## config.mk

```make
export PLATFORM = asap7
export DESIGN_NAME = dmem_bus_arbiter
export DESIGN_NICKNAME = d
export VERILOG_FILES = /design/src/rtl/dmem_bus_arbiter_pkg.sv /design/src/rtl/dmem_arb_rr_pick.sv /design/src/rtl/dmem_bus_arbiter.sv
export SDC_FILE = /design/constraint.sdc
export NUM_CORES = 1
export LEC_CHECK = 0
export CORE_ASPECT_RATIO = 0.7
export CORE_MARGIN = 1
export CORE_UTILIZATION = 30
export CORNER = TC
export CTS_CLUSTER_DIAMETER = 8
export DETAILED_ROUTE_END_ITERATION = 10
export DONT_BUFFER_PORTS = 1
export MAX_ROUTING_LAYER = M5
export PLACE_DENSITY = 0.53
export SKIP_CTS_REPAIR_TIMING = 1
export SYNTH_ARGS = -nofsm -noshare
export SYNTH_HDL_FRONTEND = slang
export SYNTH_HIERARCHICAL = 1
export SYNTH_MINIMUM_KEEP_SIZE = 0
export SYNTH_SLANG_ARGS = --single-unit
```

## constraint.sdc

```tcl
# times in ps, capacitances in fF
create_clock -name clk -period 260 [get_ports clk]
set_input_delay 39 -clock clk [delete_from_list [all_inputs] [get_ports clk]]
set_output_delay 39 -clock clk [all_outputs]
set_load 5 [all_outputs]
```

## src/rtl/dmem_bus_arbiter_pkg.sv

```systemverilog
// Shared types for the data-memory bus arbiter: FSM states, owner encoding and
// the registered request payload.
package dmem_bus_arbiter_pkg;

    // Widths the payload struct is built for; the top checks its parameters match.
    localparam int REQ_ADDR_W = 32;
    localparam int REQ_DATA_W = 32;
    localparam int REQ_STRB_W = REQ_DATA_W / 8;

    typedef enum logic [1:0] {
        IDLE,
        XFER,
        RESP
    } state_t;

    typedef enum logic {
        M0,
        M1
    } owner_t;

    typedef struct packed {
        logic                  we;
        logic [REQ_ADDR_W-1:0] addr;
        logic [REQ_DATA_W-1:0] wdata;
        logic [REQ_STRB_W-1:0] strb;
    } req_t;

    // The master that gets priority after the given one has been served.
    function automatic owner_t other_owner(input owner_t o);
        return (o == M0) ? M1 : M0;
    endfunction

endpackage

```

## src/rtl/dmem_arb_rr_pick.sv

```systemverilog
// Combinational 2-way round-robin picker. rr_ptr only matters on a tie;
// a lone requester always wins.
module dmem_arb_rr_pick (
    input  logic [1:0] req,
    input  logic       rr_ptr,
    output logic [1:0] grant,
    output logic       winner
);

    // Resolve the winner, then expand it to a one-hot grant when anyone asks.
    always_comb begin
        winner = 1'b0;
        grant  = 2'b00;
        case (req)
            2'b01:   winner = 1'b0;
            2'b10:   winner = 1'b1;
            2'b11:   winner = rr_ptr;
            default: winner = 1'b0;
        endcase
        if (req != 2'b00) begin
            grant = winner ? 2'b10 : 2'b01;
        end
    end

endmodule

```

## src/rtl/dmem_bus_arbiter.sv

```systemverilog
// Two-master arbiter for the single data-memory port (M0 = LSU, M1 = debug/DMA).
// One transaction in flight: IDLE -> XFER -> RESP -> IDLE, round-robin on ties.
// Optional watchdog on XFER enabled by defining DMEM_ARB_TIMEOUT_EN.
module dmem_bus_arbiter
    import dmem_bus_arbiter_pkg::*;
#(
    parameter int ADDR_W         = 32,
    parameter int DATA_W         = 32,
    parameter int TIMEOUT_CYCLES = 255
) (
    input  logic                clk,
    input  logic                rst_n,

    input  logic                m0_req,
    input  logic                m0_we,
    input  logic [ADDR_W-1:0]   m0_addr,
    input  logic [DATA_W-1:0]   m0_wdata,
    input  logic [DATA_W/8-1:0] m0_strb,
    output logic                m0_ack,
    output logic [DATA_W-1:0]   m0_rdata,
    output logic                m0_err,

    input  logic                m1_req,
    input  logic                m1_we,
    input  logic [ADDR_W-1:0]   m1_addr,
    input  logic [DATA_W-1:0]   m1_wdata,
    input  logic [DATA_W/8-1:0] m1_strb,
    output logic                m1_ack,
    output logic [DATA_W-1:0]   m1_rdata,
    output logic                m1_err,

    output logic                s_valid,
    output logic                s_we,
    output logic [ADDR_W-1:0]   s_addr,
    output logic [DATA_W-1:0]   s_wdata,
    output logic [DATA_W/8-1:0] s_strb,
    input  logic                s_ready,
    input  logic [DATA_W-1:0]   s_rdata
);

    // The payload struct has fixed widths; catch a mismatched instantiation early.
    if (ADDR_W != REQ_ADDR_W || DATA_W != REQ_DATA_W) begin : g_width_check
        $error("dmem_bus_arbiter: ADDR_W/DATA_W must match the payload struct widths");
    end
    if (TIMEOUT_CYCLES < 1) begin : g_timeout_check
        $error("dmem_bus_arbiter: TIMEOUT_CYCLES must be >= 1");
    end

    state_t              state_q;
    owner_t              owner_q;
    owner_t              rr_ptr_q;
    req_t                payload_q;
    logic                s_valid_q;
    logic [1:0]          ack_q;
    logic [DATA_W-1:0]   rdata_q;

    logic [1:0]          grant;
    logic                winner;
    req_t                payload_d;

    dmem_arb_rr_pick u_rr_pick (
        .req    ({m1_req, m0_req}),
        .rr_ptr (rr_ptr_q),
        .grant  (grant),
        .winner (winner)
    );

    // Select the granted master's payload for capture in IDLE.
    always_comb begin
        if (grant[1]) begin
            payload_d = '{we: m1_we, addr: m1_addr, wdata: m1_wdata, strb: m1_strb};
        end else begin
            payload_d = '{we: m0_we, addr: m0_addr, wdata: m0_wdata, strb: m0_strb};
        end
    end

`ifdef DMEM_ARB_TIMEOUT_EN
    localparam int CNT_W = $clog2(TIMEOUT_CYCLES + 1);
    localparam logic [CNT_W-1:0] CNT_LAST = CNT_W'(TIMEOUT_CYCLES - 1);

    logic [CNT_W-1:0] cnt_q;
    logic             err_q;
`endif

    // Arbitration FSM with registered bus and response outputs.
    always_ff @(posedge clk or negedge rst_n) begin
        if (!rst_n) begin
            state_q   <= IDLE;
            owner_q   <= M0;
            rr_ptr_q  <= M0;
            payload_q <= '0;
            s_valid_q <= 1'b0;
            ack_q     <= 2'b00;
            rdata_q   <= '0;
`ifdef DMEM_ARB_TIMEOUT_EN
            cnt_q     <= '0;
            err_q     <= 1'b0;
`endif
        end else begin
            case (state_q)
                IDLE: begin
                    if (grant != 2'b00) begin
                        payload_q <= payload_d;
                        owner_q   <= owner_t'(winner);
                        s_valid_q <= 1'b1;
`ifdef DMEM_ARB_TIMEOUT_EN
                        cnt_q     <= '0;
`endif
                        state_q   <= XFER;
                    end
                end
                XFER: begin
                    if (s_ready) begin
                        // Writes return zero so the requester never sees stale data.
                        rdata_q   <= payload_q.we ? '0 : s_rdata;
                        ack_q     <= (owner_q == M1) ? 2'b10 : 2'b01;
                        s_valid_q <= 1'b0;
                        state_q   <= RESP;
`ifdef DMEM_ARB_TIMEOUT_EN
                    end else if (cnt_q == CNT_LAST) begin
                        rdata_q   <= '0;
                        err_q     <= 1'b1;
                        ack_q     <= (owner_q == M1) ? 2'b10 : 2'b01;
                        s_valid_q <= 1'b0;
                        state_q   <= RESP;
                    end else begin
                        cnt_q     <= cnt_q + 1'b1;
`endif
                    end
                end
                RESP: begin
                    ack_q    <= 2'b00;
                    rdata_q  <= '0;
`ifdef DMEM_ARB_TIMEOUT_EN
                    err_q    <= 1'b0;
`endif
                    rr_ptr_q <= other_owner(owner_q);
                    state_q  <= IDLE;
                end
                default: begin
                    state_q <= IDLE;
                end
            endcase
        end
    end

    assign s_valid  = s_valid_q;
    assign s_we     = payload_q.we;
    assign s_addr   = payload_q.addr;
    assign s_wdata  = payload_q.wdata;
    assign s_strb   = payload_q.strb;

    assign m0_ack   = ack_q[0];
    assign m1_ack   = ack_q[1];
    assign m0_rdata = ack_q[0] ? rdata_q : '0;
    assign m1_rdata = ack_q[1] ? rdata_q : '0;

`ifdef DMEM_ARB_TIMEOUT_EN
    assign m0_err   = ack_q[0] & err_q;
    assign m1_err   = ack_q[1] & err_q;
`else
    assign m0_err   = 1'b0;
    assign m1_err   = 1'b0;
`endif

endmodule

```

==> reports/summary.md, run 1 <==
The flow ran to the end, but the final reports show violations. The final reports fail on negative hold slack, negative setup slack. The final count of pins violating max slew was 0; the initial detailed-routing violation count was 178.

After the last flow step, the layout net total stands at 1,149. After clock tree synthesis, the clock-pin slew on the worst setup and hold paths is 34 ps. In the routed design, unresolved DRC markers number 0. For the worst-case hold slack, the log shows -14.0 ps. Of all nets on the critical path, the largest fanout is 33.

The transition at the pin with the smallest max-transition slack is 225 ps, and the net switching power figure is 1.47 mW. The maximum vdd ir drop was 0.00492 V; the core area was 287 um2. 0 antenna diodes ended up in the layout. The H-tree depth was 3. After synthesis, the largest family of logic cells by area is compound AO/OA/AOI/OAI gates. Post-synthesis share of cell area spent on xor and xnor gates: 0.

Maximum number of pins on one net before global-route repair: 109. The register area share after synthesis was 0.466; the number of placement rows was 52. The run gives 84.4 nW as the total leakage power. The post-synthesis share of cell area spent on full adders, half adders and majority gates was 0; the distinct cell type count after synthesis was 24. Summing every instance area after synthesis gives 87.9 um2.

The final period demand of the worst path was 280 ps. Kind of critical path: register to output pin. Fraction of layout cells with a size suffix above 1: 0.390. In this run the critical register-to-register path is captured at s_wdata[27].

During I/O placement, the number of pins put on the boundary was 313. The hold path depth is 3. Max-cap violations in this run came to 0. The simple-gate share of the synthesized area was 0.146; the placer's final routability congestion estimate was 0.594. Setup slack of the critical path after layout: -20.0 ps. Setup repair after global routing could not meet its margin everywhere. Summed over all layers, the global routing overflow is 0. The run gives 118 um2 as the post-layout instance area.

The worst slew margin relative to its limit came out at 0.298. On the critical path, the stage with the largest delay is an instance of DFFASRHQNx1_ASAP7_75t_R. The tools report the count of endpoints failing hold in the final timing report as 84.

The run gives 0.372 as the sequential share of power. The portion of total power attributed to the clock network was 0.086. The number of warnings issued by yosys is 33. Setup slack on the worst reg-to-reg path comes out at -18 ps. The post-synthesis instance total is 671. In this run the worst hold path is classified as primary input to register. The starting utilization of the core area is 0.307, and the wire length of the first global-routing pass is 3190 um. The tools report the total number of vias as 7,289. The width of the die is 22.5 um, and the complex-gate fraction of the synthesized area is 0.241.

The total global routing track utilization is 0.0915. The fraction of the core area covered by cells at the end of the flow was 0.411; the routed wirelength normalized by instance count was 2.31 um. The worst setup path is launched from a register. Using the TritonRoute via totals, the vias-per-cell ratio works out to 6.74. The first TritonRoute pass finished after 3 iterations.

Traced cell by cell, the critical path runs through BUFx12, NOR2x1. The clock reaches the later pin of the worst-skew pair after 68 ps. Internal power comes to 1.57 mW. Combinational share of power: 0.542.

Final-layout fill cell count: 1,404. The fmax was 3570 MHz; the total wire length after detailed routing was 2500 um. After synthesis, the mean cell area works out to 0.131 um2.

Summing all flip-flop and latch instances after layout gives 40.9 um2. The critical path data required time was 221 ps. Total of flip-flops plus latches after synthesis: 108.

The clock skew was 4.84 ps; the count of endpoints failing setup in the final report was 112. For the area of the die, the log shows 367 um2. The tree is rooted in a BUFx4_ASAP7_75t_R. In this run the critical register-to-register path is launched from rr_ptr_q. In the final layout, the multi-input gates occupy 36.9 um2.

TritonCTS built the clock tree. The die is 16.3 um tall. Endpoint of the worst hold path: s_addr[25]. The half-perimeter wire length of the detailed placement result was 1650 um. The CTS sink count was 108; the maximum single-stage delay on the critical path was 65 ps.

The worst setup path is captured at an output pin. The area growth from synthesis to layout works out to 34.1%. The count of nets left with antenna violations once routing finished came out at 0. Launch instance of the worst min-delay path: m1_addr[25].

The signal arrival time at the worst endpoint was 241 ps. Number of global-route vias before repair: 5,613. Buffers inserted during clock tree synthesis total 9. The cell area power density was 25,800 mW/mm2; the switching fraction of total power was 0.484. For the cell area after placement, the log shows 93.7 um2. The share of the clock period used by the worst path after layout is 1.08. Measured in cells, the most critical reg-to-reg path has a length of 7. Port buffering added 0 buffers. The clock passes through at most 2 buffers.
[cell usage after synthesis]
cell                     number  area, um2
BUFx4_ASAP7_75t_R             1      0.102
OAI21x1_ASAP7_75t_R           1      0.117
DFFASRHQNx1_ASAP7_75t_R     108       40.9
AO22x1_ASAP7_75t_R            2      0.262
AND3x1_ASAP7_75t_R            2      0.175
AND4x2_ASAP7_75t_R            2      0.233
NOR2x1_ASAP7_75t_R           67       5.86
BUFx6f_ASAP7_75t_R            9       1.31
AO21x1_ASAP7_75t_R            6      0.525
OA211x2_ASAP7_75t_R          70       8.16
BUFx3_ASAP7_75t_R             3      0.262
TIELOx1_ASAP7_75t_R           1     0.0437
OR3x1_ASAP7_75t_R             2      0.175
OA21x2_ASAP7_75t_R            2      0.204
INVx2_ASAP7_75t_R             1     0.0583
NAND2x1_ASAP7_75t_R          72       6.30
AO32x1_ASAP7_75t_R           32       3.73
BUFx2_ASAP7_75t_R            38       2.77
AOI21x1_ASAP7_75t_R          70       8.16
BUFx12f_ASAP7_75t_R           2      0.525
TIEHIx1_ASAP7_75t_R           1     0.0437
BUFx4f_ASAP7_75t_R            1      0.117
OR2x2_ASAP7_75t_R             1     0.0875
INVx1_ASAP7_75t_R           177       7.74
[state kept, by name, indices dropped and copies added (netlist names)]
name      flops
s_strb        4
s_wdata      32
rdata_q      32
owner_q       1
rr_ptr_q      1
state_q       2
s_addr       32
s_we          1
ack_q         2
s_valid       1
[critical path, delay by kind of cell, from the launching register on]
family | cells | cell delay [ps]
buffers and inverters | 1 | 38
AND/OR/NAND/NOR | 1 | 48
flip-flops | 1 | 65
[worst max path at each step]
stage	startpoint	endpoint	slack (ps)	depth (start not counted)
2_1_floorplan	rr_ptr_q	s_addr[14]	-16	9
3_3_place_gp	rr_ptr_q	s_we	-3	6
3_5_place_dp	rr_ptr_q	s_strb[3]	-5	6
4_1_cts	ack_q[1]	m1_rdata[2]	-21	2
5_1_grt	ack_q[0]	m0_rdata[7]	-31	2
6_report	ack_q[0]	m0_rdata[15]	-20	2
[layout by cell type, fill, tap and decap left out, types with 2 or more instances in the layout]
cell type,count
BUFx12_ASAP7_75t_R,2
BUFx4f_ASAP7_75t_R,5
BUFx3_ASAP7_75t_R,17
NOR2x1_ASAP7_75t_R,19
BUFx6f_ASAP7_75t_R,14
NAND2x1_ASAP7_75t_R,71
AOI21x1_ASAP7_75t_R,70
BUFx2_ASAP7_75t_R,181
DFFASRHQNx1_ASAP7_75t_R,108
AND3x1_ASAP7_75t_R,2
AO22x1_ASAP7_75t_R,2
BUFx12f_ASAP7_75t_R,15
AND4x2_ASAP7_75t_R,2
AO32x1_ASAP7_75t_R,32
TIEHIx1_ASAP7_75t_R,108
INVx1_ASAP7_75t_R,175
OA21x2_ASAP7_75t_R,2
NOR2x2_ASAP7_75t_R,48
BUFx16f_ASAP7_75t_R,2
BUFx8_ASAP7_75t_R,3
INVx4_ASAP7_75t_R,2
AO21x1_ASAP7_75t_R,6
TIELOx1_ASAP7_75t_R,2
BUFx4_ASAP7_75t_R,10
OA211x2_ASAP7_75t_R,70
INVx2_ASAP7_75t_R,2
[power groups by stage]
stage	Sequential [mW]	Clock, mW	Combinational, mW
4_1_cts	1.08	0.273	1.31
3_5_place_dp	1.10	0	1.32
2_1_floorplan	1.06	0	1.24
5_1_grt	1.15	0.286	1.72
6_report	1.13	0.262	1.65
3_3_place_gp	1.10	0	1.31
[stage by stage]
stage	worst slack (ps)	hold WS, ps	power, mW	std cells	setup TNS, ps
6_report	-20.0	-14.0	3.04	1082	-997
5_1_grt	-30.9	-19.9	3.16	1082	-2346
4_1_cts	-21.4	-59.3	2.67	870	-938
3_5_place_dp	-5.09	21.8	2.41	855	-91.7
3_3_place_gp	-2.77	21.8	2.41	855	-64.1
2_1_floorplan	-15.8	17.8	2.31	779	-1014
[layer usage]
metal / vias to the layer above / global-route usage / share of wire / wire length [um]
M7: - / - / 0 / 0
M4: 164 / 0.0436 / 0.12 / 309
M1: 2604 / - / - / -
M6: 0 / - / 0 / 0
M5: 0 / 0.0293 / 0.056 / 141
M3: 596 / 0.109 / 0.42 / 1060
M2: 3925 / 0.169 / 0.40 / 988
[kinds of logic (layout without fill, tap and decap cells)]
kind of cell / count (synthesis) / after routing
flops: 108 / 108
compound gates: 183 / 183
buf+inv: 232 / 431
other cells: 2 / 110
simple gates: 146 / 146
[final cells by class]
cell class,count,area share
multi-input combinational,329,0.313
clock buffer,12,0.0116
tie,110,0.0408
tap,104,0.0257
timing repair buffer,238,0.193
inverter,178,0.0671
sequential,108,0.347
clock inverter,3,0.00210
Note: power is estimated with default switching activity, not from simulation.
==> run 2, diff against run 1 <==
--- a/config.mk
+++ b/config.mk
@@ -17,6 +17,4 @@
 export SKIP_CTS_REPAIR_TIMING = 1
 export SYNTH_ARGS = -nofsm -noshare
 export SYNTH_HDL_FRONTEND = slang
-export SYNTH_HIERARCHICAL = 1
-export SYNTH_MINIMUM_KEEP_SIZE = 0
 export SYNTH_SLANG_ARGS = --single-unit
==> reports/summary.md, run 2 <==
The logs give 55 (+5.8%) for the number of placement rows and 1.35 ps (+21.3 ps) for the setup slack of the critical path after layout. The logs give 3870 MHz (+8.2%) for the fmax and 921 (+7.7%) for the total placed cells including tap cells. The cell type with the highest aggregate area in the netlist was DFFASRHQNx1_ASAP7_75t_R. The tools report the clock root buffer as BUFx8_ASAP7_75t_R. The run gives 23 (-4.2%) as the distinct cell type count after synthesis.

The run gives 4 (+1) as the iteration count of the initial detailed-routing pass. The logs give 1040 um (+5.6%) for the M2 layer wirelength in the final routing and 2600 um (+3.8%) for the total wire length after detailed routing. The logs give 6,355 (+13%) for the number of global-route vias before repair and 2 (unchanged) for the number of buffers between clock root and the deepest sink. The clock-pin slew on the worst setup and hold paths was 22 ps (-12 ps).

The DRC violation count after routing is 0 (unchanged), and the top-level I/O count is 313 (unchanged). The run gives 7,621 (+4.6%) as the total number of vias. The tools report the total global routing track utilization as 0.0964 (+0.00491).

The number of buffer cells added on primary ports was 0 (unchanged); the H-tree depth was 3 (unchanged). The tools report the number of standard cells in the layout, taps in and fillers out as 1,124 (+3.9%). By area, the combinational part of the netlist is dominated by compound AO/OA/AOI/OAI gates.

Setup repair after global routing could not meet its margin everywhere. The mapped cell area was 96.6 um2 (+9.9%). The wire length of the first global-routing pass was 3690 um (+16%); the final period demand of the worst path was 259 ps (-21.3 ps). The run gives 0.304 (-0.00260) as the starting utilization of the core area.

The core area is 318 um2 (+11%). In the layout the commonest cells are BUFx2_ASAP7_75t_R (186), INVx1_ASAP7_75t_R (177), DFFASRHQNx1_ASAP7_75t_R (108), TIEHIx1_ASAP7_75t_R (108), AO21x1_ASAP7_75t_R (73). The run gives -2.13 ps (+11.8 ps) as the worst-case hold slack.

The maximum vdd ir drop is 0.00680 V (+38%), and the number of vias per cell after detailed routing is 6.78 (+0.65%). The total clock buffers created by CTS is 9 (unchanged), and the total of flip-flops plus latches after synthesis is 108 (unchanged). The CTS sink count is 108 (unchanged), and the height of the die is 17.0 um (+4.2%). The share of the clock period used by the worst path after layout is 0.995 (-0.0820), and the post-synthesis instance total is 747 (+11%). The total negative slack for setup checks was 0 ps (+997 ps); the remaining antenna violation count after routing was 0 (unchanged).

The kind of start point of the critical path is a register. TritonCTS built the clock tree. For the critical path data required time, the log shows 221 ps (about the same). The worst hold path class is primary input to async pin.

Worst-path maximum fanout: 33 (unchanged). The run gives 0.612 (+3.1%) as the placer's final routability congestion estimate. The most common library cell in the layout ignoring fill and taps is BUFx2_ASAP7_75t_R.

Fraction of the core area covered by cells at the end of the flow: 0.369 (-0.0427). The total leakage power came out at 77.7 nW (-7.9%). From synthesis to final layout, the design area changed by 21.2%. The cell area power density came out at 26,300 mW/mm2 (+2.2%). Ranked by instance count, the synthesized netlist is headed by INVx1_ASAP7_75t_R (177), DFFASRHQNx1_ASAP7_75t_R (108), AO21x1_ASAP7_75t_R (73).

The logs give 0 (unchanged) for the count of inserted antenna diode cells and 1,184 (+3.0%) for the count of nets after finishing. The checks that failed: negative hold slack. The M3 routed wirelength is 1070 um (+0.47%), and the routed wirelength normalized by instance count is 2.31 um (about the same).

The fraction of layout cells with a size suffix above 1 is 0.302 (-0.0878). The maximum number of pins on one net before global-route repair came out at 142 (+30%). For the M4 routed wirelength, the log shows 307 um (-0.65%). The run gives 2 (-98%) as the count of endpoints failing hold in the final timing report. Signal arrival time at the worst endpoint: 220 ps (-21 ps).

The most used flip-flop cell after synthesis was DFFASRHQNx1_ASAP7_75t_R. The number of max-cap violations came out at 0 (unchanged). Mean instance size in the synthesized netlist: 0.129 um2 (-1.3%).

By area the synthesized netlist is led by DFFASRHQNx1_ASAP7_75t_R (42%), AOI22x1_ASAP7_75t_R (10%), INVx1_ASAP7_75t_R (8.0%), OA21x2_ASAP7_75t_R (7.3%), AO21x1_ASAP7_75t_R (6.6%). The tools report the half-perimeter wire length of the detailed placement result as 1820 um (+10%). The final count of pins violating max slew is 0 (unchanged), and the complex-gate fraction of the synthesized area is 0.289 (+0.0483). The final-layout fill cell count was 1,552 (+11%). The kind of critical path is register to output pin. The flow ran to the end, but the final reports show violations. The cell with the most instances after synthesis was INVx1_ASAP7_75t_R. For the worst slew margin relative to its limit, the log shows 0.125 (-0.172). The register area share after synthesis came out at 0.424 (-0.0418). The category of the worst setup path capture point is an output pin.

The fraction of registers with async set/reset came out at 1.00 (unchanged). The number of warnings issued by yosys was 1 (-97%). The run gives 0 (unchanged) as the remaining global-route overflow. For the initial detailed-routing violation count, the log shows 220 (+24%). The count of endpoints failing setup in the final report came out at 0 (-100%).

The fraction of post-synthesis cell area in the top cell type by area is 0.424 (-0.0418). The post-synthesis share of cell area spent on full adders, half adders and majority gates is 0 (unchanged), and the area of the die is 399 um2 (+8.8%). The post-synthesis share of cell area spent on xor and xnor gates came out at 0 (unchanged). The width of the die works out to 23.4 um (+4.4%).

Pre-CTS worst setup slack: 12.4 ps (+17.5 ps). The transition at the pin with the smallest max-transition slack is 280 ps (+55.1 ps). The simple-gate share of the synthesized area came out at 0.134 (-0.0116). The worst-skew pair later-pin latency was 56 ps (-11 ps). Clock skew: 3.38 ps (-1.45 ps).
-- run 2: cell count changes after synthesis, sizes merged, moves of 2 or more --
cell   before  now
AND4        2    4
AO21        6   73
AO22        2    0
AO31        0    2
AOI21      70    1
AOI22       0   69
BUF        54   65
NOR2       67   65
OA21        2   69
OA211      70    2
-- run 2: per-layer routing --
| metal | share of wire | global-route usage |
|---|---|---|
| M3 | 0.41 | 0.119 |
| M7 | 0 | - |
| M2 | 0.40 | 0.177 |
| M5 | 0.069 | 0.0288 |
| M6 | 0 | - |
| M4 | 0.12 | 0.0433 |
-- run 2: layout make-up --
| cell class | count | area (um2) | share of cell area |
|---|---|---|---|
| inverter | 178 | 7.80 | 0.0666 |
| clock inverter | 4 | 0.379 | 0.00324 |
| multi-input combinational | 394 | 41.2 | 0.352 |
| tap | 110 | 3.21 | 0.0274 |
| tie | 110 | 4.81 | 0.0411 |
| sequential | 108 | 40.9 | 0.350 |
| timing repair buffer | 208 | 16.7 | 0.143 |
| clock buffer | 12 | 2.03 | 0.0173 |
-- run 2: cell families (layout without fill, tap and decap cells) --
kind of cell,after synthesis,in the layout
other,2,110
DFF,108,108
buffers and inverters,243,402
AOI/OAI and AO/OA,247,247
and+or+nand+nor,147,147
-- run 2: worst max-delay path, cell delays in order, from the launching register on --
cell and delay (ps):
DFFASRHQNx1_ASAP7_75t_R 62, BUFx6f_ASAP7_75t_R 34, NOR2x1_ASAP7_75t_R 48
-- run 2: final timing paths --
| kind | start | cells past startpoint | end | slack, ps |
|---|---|---|---|---|
| min reg2reg | s_addr[6] | 1 | s_addr[6] | 56 |
| max | ack_q[0] | 2 | m0_rdata[5] | 1 |
| min | rst_n | 2 | s_wdata[6] | -2 |
| min in group clk | m1_addr[24] | 3 | s_addr[24] | 1 |
| max reg2reg | state_q[0] | 5 | s_wdata[3] | 12 |
| max in group asynchronous | rst_n | 2 | state_q[0] | 161 |
-- run 2: where the power goes --
part           internal [mW]  switching (mW)
Clock                  0.160           0.178
Sequential             0.858           0.238
Combinational          0.630            1.02
-- run 2: through the flow --
stage	cell area, um2	total power, mW
2_1_floorplan	101	2.46
3_3_place_gp	101	2.53
3_5_place_dp	101	2.53
4_1_cts	103	2.87
5_1_grt	117	3.20
6_report	117	3.08
==> run 3, diff against run 2 <==
--- a/config.mk
+++ b/config.mk
@@ -14,6 +14,7 @@
 export DONT_BUFFER_PORTS = 1
 export MAX_ROUTING_LAYER = M5
 export PLACE_DENSITY = 0.53
+export SETUP_SLACK_MARGIN = 10.0
 export SKIP_CTS_REPAIR_TIMING = 1
 export SYNTH_ARGS = -nofsm -noshare
 export SYNTH_HDL_FRONTEND = slang
==> reports/summary.md, run 3 (synthesis results as in run 2) <==
The most common library cell in the layout ignoring fill and taps was BUFx2_ASAP7_75t_R. The number of placement rows is 55 (unchanged). In this run the critical register-to-register path is captured at rdata_q[23].

The number of vias per cell after detailed routing was 6.84 (+0.90%); the height of the die was 17.0 um (unchanged). Final period demand of the worst path: 262 ps (+2.93 ps). The tools report the initial detailed-routing violation count as 182 (-17%).

STA classifies the critical path endpoint as an output pin. The logs give 3820 MHz (-1.1%) for the fmax and 0.0964 (unchanged) for the total global routing track utilization. Worst-path maximum fanout: 17 (-48%). Setup repair after global routing could not meet its margin everywhere. The kind of critical path was register to output pin.

The run gives 313 (unchanged) as the top-level I/O count. For the critical path data required time, the log shows 221 ps (about the same). The tools report the number of standard cells in the layout, taps in and fillers out as 1,128 (+0.36%). The cell area power density came out at 25,900 mW/mm2 (-1.6%).

The clock root buffer was BUFx8_ASAP7_75t_R. The run gives 0 (unchanged) as the remaining antenna violation count after routing. The worst-case hold slack is -1.80 ps (+0.325 ps), and the cell depth of the worst flop-to-flop path is 5 (unchanged). The wire length of the first global-routing pass is 3690 um (unchanged), and the routed wirelength normalized by instance count is 2.38 um (+3.0%).

The run gives 921 (unchanged) as the total placed cells including tap cells. Starting utilization of the core area: 0.304 (unchanged). The total number of vias came out at 7,717 (+1.3%). Number of buffers between clock root and the deepest sink: 2 (unchanged). The share of the clock period used by the worst path after layout is 1.01 (+0.0113).

The core area is 318 um2 (unchanged), and the total clock buffers created by CTS is 9 (unchanged). The width of the die is 23.4 um (unchanged). The clock skew was 3.55 ps (+0.167 ps). The run gives 6,355 (unchanged) as the number of global-route vias before repair. Worst slew margin relative to its limit: 0.126 (+0.000481). The pre-CTS worst setup slack is 12.4 ps (unchanged). The run finished, with violations left.

The tightest min-delay check is of the primary input to async pin type. For the placer's final routability congestion estimate, the log shows 0.612 (unchanged). The logs give 2680 um (+3.4%) for the total wire length after detailed routing and 0.00782 V (+15%) for the maximum vdd ir drop. The logs give 82.2 nW (+5.8%) for the total leakage power and 108 (unchanged) for the CTS sink count.

The count of endpoints failing hold in the final timing report was 2 (unchanged); the total power was 3.14 mW (+1.9%). The number of buffer cells added on primary ports was 0 (unchanged). Final count of pins violating max slew: 0 (unchanged).

The checks that failed: negative hold slack, negative setup slack. The area growth from synthesis to layout works out to 25.6%. For the number of max-cap violations, the log shows 0 (unchanged). For the DRC violation count after routing, the log shows 0 (unchanged).

The run gives 1820 um (unchanged) as the half-perimeter wire length of the detailed placement result. The run gives 16 ps (+4 ps) as the register-to-register setup slack. The tools report the iteration count of the initial detailed-routing pass as 4 (unchanged). The count of nets after finishing was 1,188 (+0.34%); the fraction of layout cells with a size suffix above 1 was 0.361 (+0.0597). The critical path starts at ack_q[0].

Setup slack of the critical path after layout: -1.58 ps (-2.93 ps). The logs give 142 (unchanged) for the maximum number of pins on one net before global-route repair and 0 (unchanged) for the remaining global-route overflow. The clock-pin slew on the worst setup and hold paths came out at 22 ps (about the same).

STA classifies the critical path startpoint as a register. The run gives 399 um2 (unchanged) as the area of the die. The transition at the pin with the smallest max-transition slack works out to 280 ps (-0.154 ps). TritonCTS built the clock tree. The startpoint identified for the worst register-to-register timing path is state_q[0]. The tools report the count of endpoints failing setup in the final report as 2 (+2).

For the count of inserted antenna diode cells, the log shows 0 (unchanged). The tools report the signal arrival time at the worst endpoint as 223 ps (+3 ps). The library cells used most frequently in the layout, excluding fill and tap cells, are BUFx2_ASAP7_75t_R (186), INVx1_ASAP7_75t_R (175), DFFASRHQNx1_ASAP7_75t_R (108), TIEHIx1_ASAP7_75t_R (108), AO21x1_ASAP7_75t_R (73). The worst-skew pair later-pin latency was 57 ps (about the same).

The tools report the H-tree depth as 3 (unchanged).
[run 3: cell count changes in the layout (fill, tap and decap cells not counted), sizes merged]
cell	change
BUF	+4
[run 3: per-stage QoR]
step / utilization / setup TNS [ps] / hold slack (ps) / instance area, um2
after global routing: 0.382 / -49.5 / -0.462 / 121
after global placement: 0.317 / 0 / 21.1 / 101
after floorplan: - / 0 / 17.8 / 101
final: 0.382 / -3.09 / -1.80 / 121
after detailed placement: 0.317 / 0 / 20.7 / 101
after CTS: 0.324 / 0 / -47.5 / 103
[run 3: worst max path at each step]
stage	slack [ps]	to	cells past startpoint
3_5_place_dp	12	s_addr[15]	5
2_1_floorplan	32	s_wdata[29]	5
3_3_place_gp	15	s_strb[2]	5
4_1_cts	4	m0_rdata[10]	2
5_1_grt	-4	m0_ack	2
6_report	-2	m0_rdata[13]	2
[run 3: per-layer routing]
metal  up-vias  track usage  routed length [um]
M7           -            -                   0
M6           0            -                   0
M5           0       0.0288                 173
M4         199       0.0433                 290
M3         598        0.119                1150
M2        4104        0.177                1070
M1        2816            -                   -
[run 3: final cells by class]
cell class	instances	area, um2
Timing Repair Buffer	212	17.6
Clock inverter	4	0.379
Sequential cell	108	40.9
Tie cell	110	4.81
Clock buffer	12	2.03
Multi-Input combinational cell	394	44.5
Tap cell	110	3.21
Fill cell	1475	196
Inverter	178	7.83
[run 3: critical path, cell delays in order, from the launching register on]
cell and delay (ps):
DFFASRHQNx1_ASAP7_75t_R 79, BUFx16f_ASAP7_75t_R 35, NOR2x2_ASAP7_75t_R 32
[run 3: where the power goes]
part,switching (mW),total (mW),internal [mW]
Clock,0.179,0.339,0.160
Sequential,0.296,1.15,0.858
Combinational,1.05,1.65,0.601
Total,1.52,3.14,1.62
